<file path="src/rtl/mem_arb2_if.sv">
// Tile-memory port bundle: the master drives address, operation and write data;
// the slave returns read data and status.
interface mem_arb2_if;
  logic [31:0]  addr;
  logic [4:0]   opm;
  logic [127:0] data_out;
  logic [127:0] data_in;
  logic [1:0]   ok;

  modport master (output addr, opm, data_out, input data_in, ok);
  modport slave  (input addr, opm, data_out, output data_in, ok);
endinterface

</file>
<file path="src/rtl/mem_arb2.sv">
// Two-master tile-memory arbiter (A = I-cache, B = D-cache) in front of a single
// downstream port; round-robin or fixed-priority on ties, one transaction at a time.
module mem_arb2 #(
  parameter int ARB_FIXED = 0
) (
  input logic        clock,
  input logic        reset,
  mem_arb2_if.slave  a_port,
  mem_arb2_if.slave  b_port,
  mem_arb2_if.master mem
);

  localparam logic [4:0] UMEM_OPM_READY = 5'h00;
  localparam logic [1:0] UMEM_OK_READY  = 2'd0;
  localparam logic [1:0] UMEM_OK_OK     = 2'd1;
  localparam logic [1:0] UMEM_OK_HOLD   = 2'd2;

  typedef enum logic [2:0] {
    IDLE,
    GNT_A,
    GNT_B,
    DONE_A,
    DONE_B
  } state_t;

  state_t         state, state_n;
  logic           last_gnt, last_gnt_n;   // 0 = A was granted last
  logic [31:0]    addr_q, addr_n;
  logic [4:0]     opm_q, opm_n;
  logic [127:0]   wdata_q, wdata_n;

  logic a_req, b_req;
  logic a_gnt, b_gnt;

  assign a_req = (a_port.opm != UMEM_OPM_READY);
  assign b_req = (b_port.opm != UMEM_OPM_READY);
  assign a_gnt = (state == GNT_A) || (state == DONE_A);
  assign b_gnt = (state == GNT_B) || (state == DONE_B);

  // NOTE: sequential state uses non-blocking assignments so every register
  // samples the pre-edge values regardless of process ordering.
  always_ff @(posedge clock or negedge reset) begin
    if (!reset) begin
      state    <= IDLE;
      last_gnt <= 1'b1;
      addr_q   <= '0;
      opm_q    <= UMEM_OPM_READY;
      wdata_q  <= '0;
    end else begin
      state    <= state_n;
      last_gnt <= last_gnt_n;
      addr_q   <= addr_n;
      opm_q    <= opm_n;
      wdata_q  <= wdata_n;
    end
  end

  // NOTE: every output of this block gets a default first, so no path can
  // leave a variable unassigned and infer a latch.
  always_comb begin
    state_n    = state;
    last_gnt_n = last_gnt;
    addr_n     = addr_q;
    opm_n      = UMEM_OPM_READY;
    wdata_n    = wdata_q;

    case (state)
      IDLE: begin
        if (a_req && b_req) begin
          state_n = ((ARB_FIXED != 0) || last_gnt) ? GNT_A : GNT_B;
        end else if (a_req) begin
          state_n = GNT_A;
        end else if (b_req) begin
          state_n = GNT_B;
        end
      end

      // The granted master is forwarded every cycle, including a dropped
      // request; only an OK from downstream ends the grant phase.
      GNT_A: begin
        addr_n  = a_port.addr;
        opm_n   = a_port.opm;
        wdata_n = a_port.data_out;
        if (mem.ok == UMEM_OK_OK) state_n = DONE_A;
      end

      GNT_B: begin
        addr_n  = b_port.addr;
        opm_n   = b_port.opm;
        wdata_n = b_port.data_out;
        if (mem.ok == UMEM_OK_OK) state_n = DONE_B;
      end

      DONE_A: begin
        if (!a_req && (mem.ok == UMEM_OK_READY)) begin
          state_n    = IDLE;
          last_gnt_n = 1'b0;
        end
      end

      DONE_B: begin
        if (!b_req && (mem.ok == UMEM_OK_READY)) begin
          state_n    = IDLE;
          last_gnt_n = 1'b1;
        end
      end

      default: state_n = IDLE;
    endcase
  end

  assign mem.addr     = addr_q;
  assign mem.opm      = opm_q;
  assign mem.data_out = wdata_q;

  // Losers see HOLD while requesting so they keep their request asserted.
  assign a_port.ok      = a_gnt ? mem.ok : (a_req ? UMEM_OK_HOLD : UMEM_OK_READY);
  assign b_port.ok      = b_gnt ? mem.ok : (b_req ? UMEM_OK_HOLD : UMEM_OK_READY);
  assign a_port.data_in = mem.data_in;
  assign b_port.data_in = mem.data_in;

endmodule

</file>
<file path="src/flat_wrapper.sv">
// flat-port wrapper written by rule: the top's interface ports become plain ports
module mem_arb2_flat 
#(
  parameter int ARB_FIXED = 0
)
  (clock, reset, a_port_addr, a_port_opm, a_port_data_out, a_port_data_in, a_port_ok, b_port_addr, b_port_opm, b_port_data_out, b_port_data_in, b_port_ok, mem_addr, mem_opm, mem_data_out, mem_data_in, mem_ok);
  mem_arb2_if a_port_i ();
  mem_arb2_if b_port_i ();
  mem_arb2_if mem_i ();
  input logic clock;
  input logic reset;
  input wire logic [$bits(a_port_i.addr)-1:0] a_port_addr;
  input wire logic [$bits(a_port_i.opm)-1:0] a_port_opm;
  input wire logic [$bits(a_port_i.data_out)-1:0] a_port_data_out;
  output wire logic [$bits(a_port_i.data_in)-1:0] a_port_data_in;
  output wire logic [$bits(a_port_i.ok)-1:0] a_port_ok;
  input wire logic [$bits(b_port_i.addr)-1:0] b_port_addr;
  input wire logic [$bits(b_port_i.opm)-1:0] b_port_opm;
  input wire logic [$bits(b_port_i.data_out)-1:0] b_port_data_out;
  output wire logic [$bits(b_port_i.data_in)-1:0] b_port_data_in;
  output wire logic [$bits(b_port_i.ok)-1:0] b_port_ok;
  output wire logic [$bits(mem_i.addr)-1:0] mem_addr;
  output wire logic [$bits(mem_i.opm)-1:0] mem_opm;
  output wire logic [$bits(mem_i.data_out)-1:0] mem_data_out;
  input wire logic [$bits(mem_i.data_in)-1:0] mem_data_in;
  input wire logic [$bits(mem_i.ok)-1:0] mem_ok;
  assign a_port_i.addr = a_port_addr;
  assign a_port_i.opm = a_port_opm;
  assign a_port_i.data_out = a_port_data_out;
  assign a_port_data_in = a_port_i.data_in;
  assign a_port_ok = a_port_i.ok;
  assign b_port_i.addr = b_port_addr;
  assign b_port_i.opm = b_port_opm;
  assign b_port_i.data_out = b_port_data_out;
  assign b_port_data_in = b_port_i.data_in;
  assign b_port_ok = b_port_i.ok;
  assign mem_addr = mem_i.addr;
  assign mem_opm = mem_i.opm;
  assign mem_data_out = mem_i.data_out;
  assign mem_i.data_in = mem_data_in;
  assign mem_i.ok = mem_ok;
  mem_arb2 #(.ARB_FIXED(ARB_FIXED)) u_core (.clock(clock), .reset(reset), .a_port(a_port_i), .b_port(b_port_i), .mem(mem_i));
endmodule
</file>
<file path="config.mk">
export PLATFORM = ihp-sg13g2
export DESIGN_NAME = mem_arb2_flat
export DESIGN_NICKNAME = d
export VERILOG_FILES = /design/src/rtl/mem_arb2_if.sv /design/src/rtl/mem_arb2.sv /design/src/flat_wrapper.sv
export SDC_FILE = /design/constraint.sdc
export NUM_CORES = 1
export LEC_CHECK = 0
export ABC_AREA = 1
export BUFFER_PORTS_ARGS = -buffer_cell sg13g2_buf_4
export CORE_UTILIZATION = 25
export DETAILED_ROUTE_END_ITERATION = 16
export SYNTH_ARGS = -nofsm -noshare
export SYNTH_HDL_FRONTEND = slang
export SYNTH_SLANG_ARGS = --single-unit
export TNS_END_PERCENT = 50
</file>
<file path="constraint.sdc">
create_clock -name clock -period 2.2 [get_ports clock]
set_input_delay 0.44 -clock clock [delete_from_list [all_inputs] [get_ports clock]]
set_output_delay 0.44 -clock clock [all_outputs]
set_load 0.05 [all_outputs]
</file>
<file path="ihp-sg13g2_excerpts/config.mk">
# Excerpt of ihp-sg13g2/config.mk
# A value set with ?= is a default, which the design's own settings replace.
export DONT_USE_CELLS += \
sg13g2_lgcp_1 \
sg13g2_sighold \
sg13g2_slgcp_1 \
sg13g2_dfrbp_2
export CORE_MARGIN ?= 17.5
export PLACE_DENSITY ?= 0.65
export MIN_ROUTING_LAYER    ?= Metal2
export MAX_ROUTING_LAYER    ?= Metal5
</file>
<file path="ihp-sg13g2_excerpts/tech.lef">
# Excerpt of ihp-sg13g2/lef/sg13g2_tech.lef
LAYER Metal1
  TYPE ROUTING ;
  DIRECTION HORIZONTAL ;
  PITCH 0.42 ;
  WIDTH 0.16 ;
END Metal1
LAYER Metal2
  TYPE ROUTING ;
  DIRECTION VERTICAL ;
  PITCH 0.48 ;
  WIDTH 0.20 ;
END Metal2
LAYER Metal3
  TYPE ROUTING ;
  DIRECTION HORIZONTAL ;
  PITCH 0.42 ;
  WIDTH 0.20 ;
END Metal3
LAYER Metal4
  TYPE ROUTING ;
  DIRECTION VERTICAL ;
  PITCH 0.48 ;
  WIDTH 0.20 ;
END Metal4
LAYER Metal5
  TYPE ROUTING ;
  DIRECTION HORIZONTAL ;
  PITCH 0.42 ;
  WIDTH 0.20 ;
END Metal5
# Excerpt of ihp-sg13g2/lef/sg13g2_stdcell.lef
SITE CoreSite
  CLASS CORE ;
  SIZE 0.48 BY 3.78 ;
END CoreSite
</file>
<file path="ihp-sg13g2_excerpts/setRC.tcl">
# Excerpt of ihp-sg13g2/setRC.tcl
# Resistance in kohm and capacitance in pF, per um of wire. Final timing uses extracted values instead.
set_layer_rc -layer Metal2 -resistance 2.53519E-03 -capacitance 1.69121E-04
set_layer_rc -layer Metal3 -resistance 1.54329E-03 -capacitance 1.82832E-04
set_layer_rc -layer Metal4 -resistance 6.31424E-04 -capacitance 1.66454E-04
set_layer_rc -layer Metal5 -resistance 6.84051E-04 -capacitance 8.57431E-05
set_wire_rc -signal -resistance 2.07259E-03 -capacitance 1.73072E-04
set_wire_rc -clock -resistance 2.48603E-03 -capacitance 1.44812E-04
</file>
<file path="ihp-sg13g2_excerpts/cells.lib">
/* An excerpt, not the whole library; the values are those that the flow read. It holds, for a
   selection of cell families, the type with the most total area after synthesis. It also covers
   part of the worst setup path after synthesis. Delay tables are given for some arcs of that path,
   cut to the rows and columns near its slews and loads. Further tables are examples, with their
   first few index points only. Other cells, attributes and tables are omitted. */
/* ihp-sg13g2/lib/sg13g2_stdcell_typ_1p20V_25C.lib */
library (sg13g2_stdcell_typ_1p20V_25C) {
  delay_model : table_lookup;
  capacitive_load_unit (1,pf);
  leakage_power_unit : "1pW";
  time_unit : "1ns";
  voltage_unit : "1V";
  input_threshold_pct_fall : 50;
  input_threshold_pct_rise : 50;
  nom_temperature : 25;
  nom_voltage : 1.2;
  output_threshold_pct_fall : 50;
  output_threshold_pct_rise : 50;
  slew_lower_threshold_pct_fall : 20;
  slew_lower_threshold_pct_rise : 20;
  slew_upper_threshold_pct_fall : 80;
  slew_upper_threshold_pct_rise : 80;
  operating_conditions (sg13g2_stdcell_typ_1p20V_25C) {
    process : 1;
    temperature : 25;
    voltage : 1.2;
  }
  power_lut_template (POWER_7x7ds1) {
    variable_1 : input_transition_time;
    variable_2 : total_output_net_capacitance;
  }
  lu_table_template (TIMING_DELAY_7x7ds1) {
    variable_1 : input_net_transition;
    variable_2 : total_output_net_capacitance;
  }
  power_lut_template (passive_POWER_7x1ds1) {
    variable_1 : input_transition_time;
  }
  cell (sg13g2_buf_1) {
    area : 7.2576;
    cell_leakage_power : 110.317;
    pin (X) {
      direction : "output";
      function : "A";
    }
    pin (A) {
      direction : "input";
      capacitance : 0.00226339;
    }
  }
  cell (sg13g2_buf_4) {
    area : 14.5152;
    pin (X) {
      direction : "output";
      function : "A";
      timing () {
        related_pin : "A";
        timing_sense : positive_unate;
        timing_type : combinational;
        cell_fall (TIMING_DELAY_7x7ds1) {
          index_1 ("0.0186, 0.0966");
          index_2 ("0.001, 0.0936");
          values ( \
            "0.0624446, 0.126646", \
            "0.0998451, 0.165055" \
          );
        }
      }
    }
    pin (A) {
      direction : "input";
      capacitance : 0.00370215;
    }
  }
  cell (sg13g2_dfrbpq_1) {
    area : 48.9888;
    cell_leakage_power : 510.516;
    pin (Q) {
      direction : "output";
      function : "IQ";
    }
    pin (CLK) {
      direction : "input";
      capacitance : 0.00276968;
      internal_power () {
        rise_power (passive_POWER_7x1ds1) {
          index_1 ("0.0186, 0.0966, 0.174");
          values ( \
            "0.0110468, 0.0106605, 0.0106869" \
          );
        }
      }
    }
    pin (D) {
      direction : "input";
      capacitance : 0.00141962;
    }
    pin (RESET_B) {
      direction : "input";
      capacitance : 0.00508666;
    }
    ff (IQ,IQN) {
      clear : "RESET_B'";
      clocked_on : "CLK";
      next_state : "D";
    }
  }
  cell (sg13g2_inv_4) {
    area : 10.8864;
    pin (Y) {
      direction : "output";
      function : "!(A)";
      timing () {
        related_pin : "A";
        timing_sense : negative_unate;
        timing_type : combinational;
        cell_rise (TIMING_DELAY_7x7ds1) {
          index_1 ("0.0186, 0.0966");
          index_2 ("0.001, 0.0936");
          values ( \
            "0.01671, 0.0844096", \
            "0.031066, 0.126824" \
          );
        }
      }
    }
    pin (A) {
      direction : "input";
      capacitance : 0.0112211;
    }
  }
  cell (sg13g2_nand3_1) {
    area : 9.072;
    cell_leakage_power : 87.1848;
    pin (Y) {
      direction : "output";
      function : "!(A*B*C)";
      timing () {
        related_pin : "B";
        timing_sense : negative_unate;
        timing_type : combinational;
        cell_fall (TIMING_DELAY_7x7ds1) {
          index_1 ("0.0186, 0.0966");
          index_2 ("0.001, 0.0234");
          values ( \
            "0.0533148, 0.188643", \
            "0.0793009, 0.223065" \
          );
        }
      }
    }
    pin (A) {
      direction : "input";
      capacitance : 0.00287977;
    }
    pin (B) {
      direction : "input";
      capacitance : 0.00300949;
    }
    pin (C) {
      direction : "input";
      capacitance : 0.00297917;
    }
  }
  cell (sg13g2_nor2_1) {
    area : 7.2576;
    cell_leakage_power : 82.9235;
    pin (Y) {
      direction : "output";
      function : "!(A+B)";
      timing () {
        related_pin : "B";
        timing_sense : negative_unate;
        timing_type : combinational;
        cell_fall (TIMING_DELAY_7x7ds1) {
          index_1 ("0.0186, 0.0966, 0.174");
          index_2 ("0.001, 0.0234");
          values ( \
            "0.0219387, 0.0737406", \
            "0.0431965, 0.119781", \
            "0.0545436, 0.154157" \
          );
        }
      }
    }
    pin (A) {
      direction : "input";
      capacitance : 0.00304068;
    }
    pin (B) {
      direction : "input";
      capacitance : 0.00291906;
    }
  }
  cell (sg13g2_o21ai_1) {
    area : 9.072;
    cell_leakage_power : 126.64;
    pin (Y) {
      direction : "output";
      function : "!((A1+A2)*B1)";
      timing () {
        related_pin : "A2";
        timing_sense : negative_unate;
        timing_type : combinational;
        cell_rise (TIMING_DELAY_7x7ds1) {
          index_1 ("0.0186, 0.0966, 0.174");
          index_2 ("0.0234, 0.039, 0.0648, 0.108");
          values ( \
            "0.216364, 0.323736, 0.501108, 0.797254", \
            "0.251992, 0.359716, 0.537206, 0.834034", \
            "0.286795, 0.394957, 0.572486, 0.869307" \
          );
        }
      }
      internal_power () {
        related_pin : "B1";
        rise_power (POWER_7x7ds1) {
          index_1 ("0.0186, 0.0966, 0.174");
          index_2 ("0.001, 0.0234, 0.039");
          values ( \
            "0.00172614, 0.00224959, 0.00224182", \
            "0.00156982, 0.00200902, 0.00204874", \
            "0.00172095, 0.00186158, 0.00200056" \
          );
        }
      }
    }
    pin (A1) {
      direction : "input";
      capacitance : 0.00337155;
    }
    pin (A2) {
      direction : "input";
      capacitance : 0.0033406;
    }
    pin (B1) {
      direction : "input";
      capacitance : 0.00320963;
    }
  }
}
</file>
Use of the excerpt's cells after synthesis
Instances and area
  dfrbpq_1: count 169, area of all instances 8279.1 sq um
  o21ai_1: count 326, area of all instances 2957.5 sq um
  buf_1: count 294, area of all instances 2133.7 sq um
  nand3_1: count 166, area of all instances 1506.0 sq um
  nor2_1: count 170, area of all instances 1233.8 sq um
  buf_4: count 6, area of all instances 87.1 sq um
  inv_4: count 1, area of all instances 10.9 sq um
  types not in the excerpt (12): count 108, area of all instances 1099.5 sq um
  all cells: count 1240, area of all instances 17307.6 sq um

Slew, load and delay along the worst setup path after synthesis
No wires, ideal clock.
Launch
  path type: flip-flop to output port
  launch clock arrival: 0.0000 ns
Arcs
  dfrbpq_1: pins CLK to Q, edges rise to fall, input slew 0.0000 ns, load capacitance 0.0174 pF, cell delay 0.1855 ns, output arrival 0.1855 ns
  inv_1: pins A to Y, edges fall to rise, input slew 0.0616 ns, load capacitance 0.0031 pF, cell delay 0.0385 ns, output arrival 0.2239 ns
  nand3_1: pins B to Y, edges rise to fall, input slew 0.0298 ns, load capacitance 0.0036 pF, cell delay 0.0726 ns, output arrival 0.2965 ns
  buf_4: pins A to X, edges fall to fall, input slew 0.0574 ns, load capacitance 0.0306 pF, cell delay 0.1018 ns, output arrival 0.3982 ns
  inv_4: pins A to Y, edges fall to rise, input slew 0.0390 ns, load capacitance 0.0146 pF, cell delay 0.0315 ns, output arrival 0.4297 ns
  buf_4: pins A to X, edges rise to rise, input slew 0.0261 ns, load capacitance 0.0289 pF, cell delay 0.0977 ns, output arrival 0.5274 ns
  nor2_1: pins B to Y, edges rise to fall, input slew 0.0459 ns, load capacitance 0.0088 pF, cell delay 0.0506 ns, output arrival 0.5780 ns
  o21ai_1: pins A2 to Y, edges fall to rise, input slew 0.0444 ns, load capacitance 0.0500 pF, cell delay 0.4113 ns, output arrival 0.9893 ns
At the end point
  arrival time: 0.9893 ns
  data required time: 1.7600 ns
  setup slack: 0.7707 ns

==> impl_metrics.csv <==
group,metric,value,unit
run_status,outcome,"complete, but fails checks",
run_status,violations,"fanout limit",
timing,max_freq,0.583,GHz
placement,dp_hpwl,51700,um
timing,drv_fanout,1,
worst_setup_path,end_kind,"primary output",
yosys,synthTopCellsByArea,"dfrbpq_1 48%, o21ai_1 17%, buf_1 12%, nand3_1 8.7%, nor2_1 7.1%",
final_layout,design_area,0.0246,sq mm
final_layout,finalNetCount,2079,
yosys,synth_cell_types,19,
global_routing,overflow,0,
yosys,synth_warnings,1,
worst_setup_path,path_max_fanout,6,
clock_network,post_cts_resized,0,
floorplan,rows,69,
final_layout,syn_to_final_growth,41.9,%
clock_network,cts_root_buf,"buf_8",
global_routing,grtUsageTotal,8.81,%
final_layout,antenna_cells,0,
global_routing,grt_pass1_vias,10400,
placement,postPlaceCellArea,0.0230,sq mm
floorplan,dieArea,0.0889,sq mm
final_layout,final_common_cell,"buf_4",
yosys,synth_top_area_cell,"dfrbpq_1",
clock_network,cts_setup_buffers,0,
timing,rsz0062_at_grt,"no",
final_layout,final_cell_mix,"503 x buf_4, 326 x o21ai_1, 170 x nor2_1, 169 x dfrbpq_1, 166 x nand3_1",
timing,tns,0,ns
global_routing,antenna_found_initial,0,
yosys,syn_area_per_cell,14.0,sq um
timing,period_needed,1.71,ns
floorplan,start_util,25.3,%
power,cellPowerDensity,782,mW/mm^2
timing,worst_pin_slew,0.308,ns
worst_setup_path,arrival,1.27,ns
detailed_routing,antenna_left,0,
yosys,synth_top_area_share,47.8,%
detailed_routing,via_per_inst,6.10,
detailed_routing,initialDrtViolationCount,502,
detailed_routing,routed_wl,61600,um
clock_network,cts_made_buffers,49,
clock_network,clk_latency,0.38,ns
detailed_routing,drc,0,
power,ir_worst_vdd,0.0133,V
floorplan,ios,887,
timing,fin_worst_skew,0.0107,ns
final_layout,layout-drive-gt1-share,35.1,%
global_routing,grt_max_degree,17,
worst_setup_path,criticalPathCategory,"reg2out",
job,cap_viol_max_count,0,
clock_network,path_clk_slew,0.03,ns
yosys,synth_area,0.0173,sq mm
placement,placement.io_buffers,502,
floorplan,dieWidth,298,um
timing,setup_viol,0,
timing,slew_violations,0,
clock_network,cts.hold.buffers_added,0,
yosys,synth_nets,1702,
yosys,ys_ff_latch,169,
timing,final.period_utilization,77.9,%
detailed_routing,wl_per_cell,37.9,um
power,p_leak,2.96,uW
floorplan,die_y,298,um
placement,gp_congestion,0.568,
timing,slew_headroom,87.7,%
clock_network,htreeDepth,5,
timing,hold-worst-slack,0.222,ns
worst_setup_path,cp.required,1.76,ns
clock_network,cts_tree,"built",
yosys,netlist_instances,1240,
global_routing,grt_pass1_wl,87800,um
worst_setup_path,startpoint_type,"flop",
floorplan,taps,0,
detailed_routing,vias,9914,
detailed_routing,dr.pass1.iters,5,
yosys,synth_seq_area_share,47.8,%
floorplan,core-area,0.0685,sq mm
min_path,hold_path_class,"in2reg",
final_layout,final_core_util,35.9,%
timing,hold_viol,0,
clock_network,cts_max_path_buffers,3,
clock_network,clock_sinks,169,
power breakdown:
part	total [uW]	internal [uW]	switching (uW)
combinational	8940	3070	5880
sequential	7030	6420	605
clock	3240	2170	1060
cell families after synthesis:
kind of cell,share of synthesized area (%)
buffers and inverters,17.0
AO/OA/AOI/OAI,17.1
flip-flops,47.8
AND/OR/NAND/NOR,18.0
state kept, by name, summed over array words and instances, names as in the netlist:
signal               cells
u_core.last_gnt          1
u_core.mem.addr         32
u_core.mem.data_out    128
u_core.mem.opm           5
u_core.state             3
final timing paths:
path	cells past startpoint	start	slack (ns)	endpoint
worst max-delay path	6	u_core.state[2]$_DFFE_PN0P_	0.49	b_port_ok[1]
worst min-delay path	3	b_port_opm[4]	0.22	u_core.mem.opm[4]$_DFF_PN0_
worst max register to register	9	u_core.state[2]$_DFFE_PN0P_	0.53	u_core.mem.data_out[0]$_DFFE_PN0P_
worst min register to register	2	u_core.mem.data_out[102]$_DFFE_PN0P_	0.30	u_core.mem.data_out[102]$_DFFE_PN0P_
max in group asynchronous	4	reset	1.25	u_core.mem.opm[0]$_DFF_PN0_
min in group asynchronous	1	reset	0.29	u_core.mem.data_out[87]$_DFFE_PN0P_
synthesized netlist by cell type (all sizes together):
cell and n:
nand3 166, nor2b 4, buf 348, nor3 1, a21oi 1, inv 14
nor2 171, o21ai 326, nand2b 2, dfrbpq 169, nand2 38
cell type report:
class	count	area, sq um
fill	4352	43900
timing repair buffer	674	8570
sequential	169	8280
multi-input combinational	709	6080
clock buffer	49	1500
inverter	14	83.5
clock inverter	9	49.0
metal layers:
| metal | up-vias | routed length [um] | global-route usage, % | share of wire [%] |
|---|---|---|---|---|
| Metal5 | - | 22 | 0 | 0.036 |
| Metal1 | 4821 | - | - | - |
| Metal4 | 14 | 3090 | 1.54 | 5.0 |
| Metal2 | 4700 | 28500 | 18.8 | 46 |
| Metal3 | 379 | 30100 | 15.3 | 49 |
critical path: stages (launching register included):
cell and delay (ns):
dfrbpq_1 0.21, inv_1 0.04, nand3_1 0.19, inv_4 0.09, nor2_1 0.07, o21ai_1 0.12, buf_4 0.17
through the flow:
stage	setup slack, ns	power, uW	instances
floorplan	0.771	13000	1240
detailed placement	0.518	16000	1566
finish	0.486	19200	1624
CTS	0.457	19300	1624
global placement	0.586	15900	1566
global route	0.329	20200	1624
Note: power is estimated with default switching activity, not from simulation.
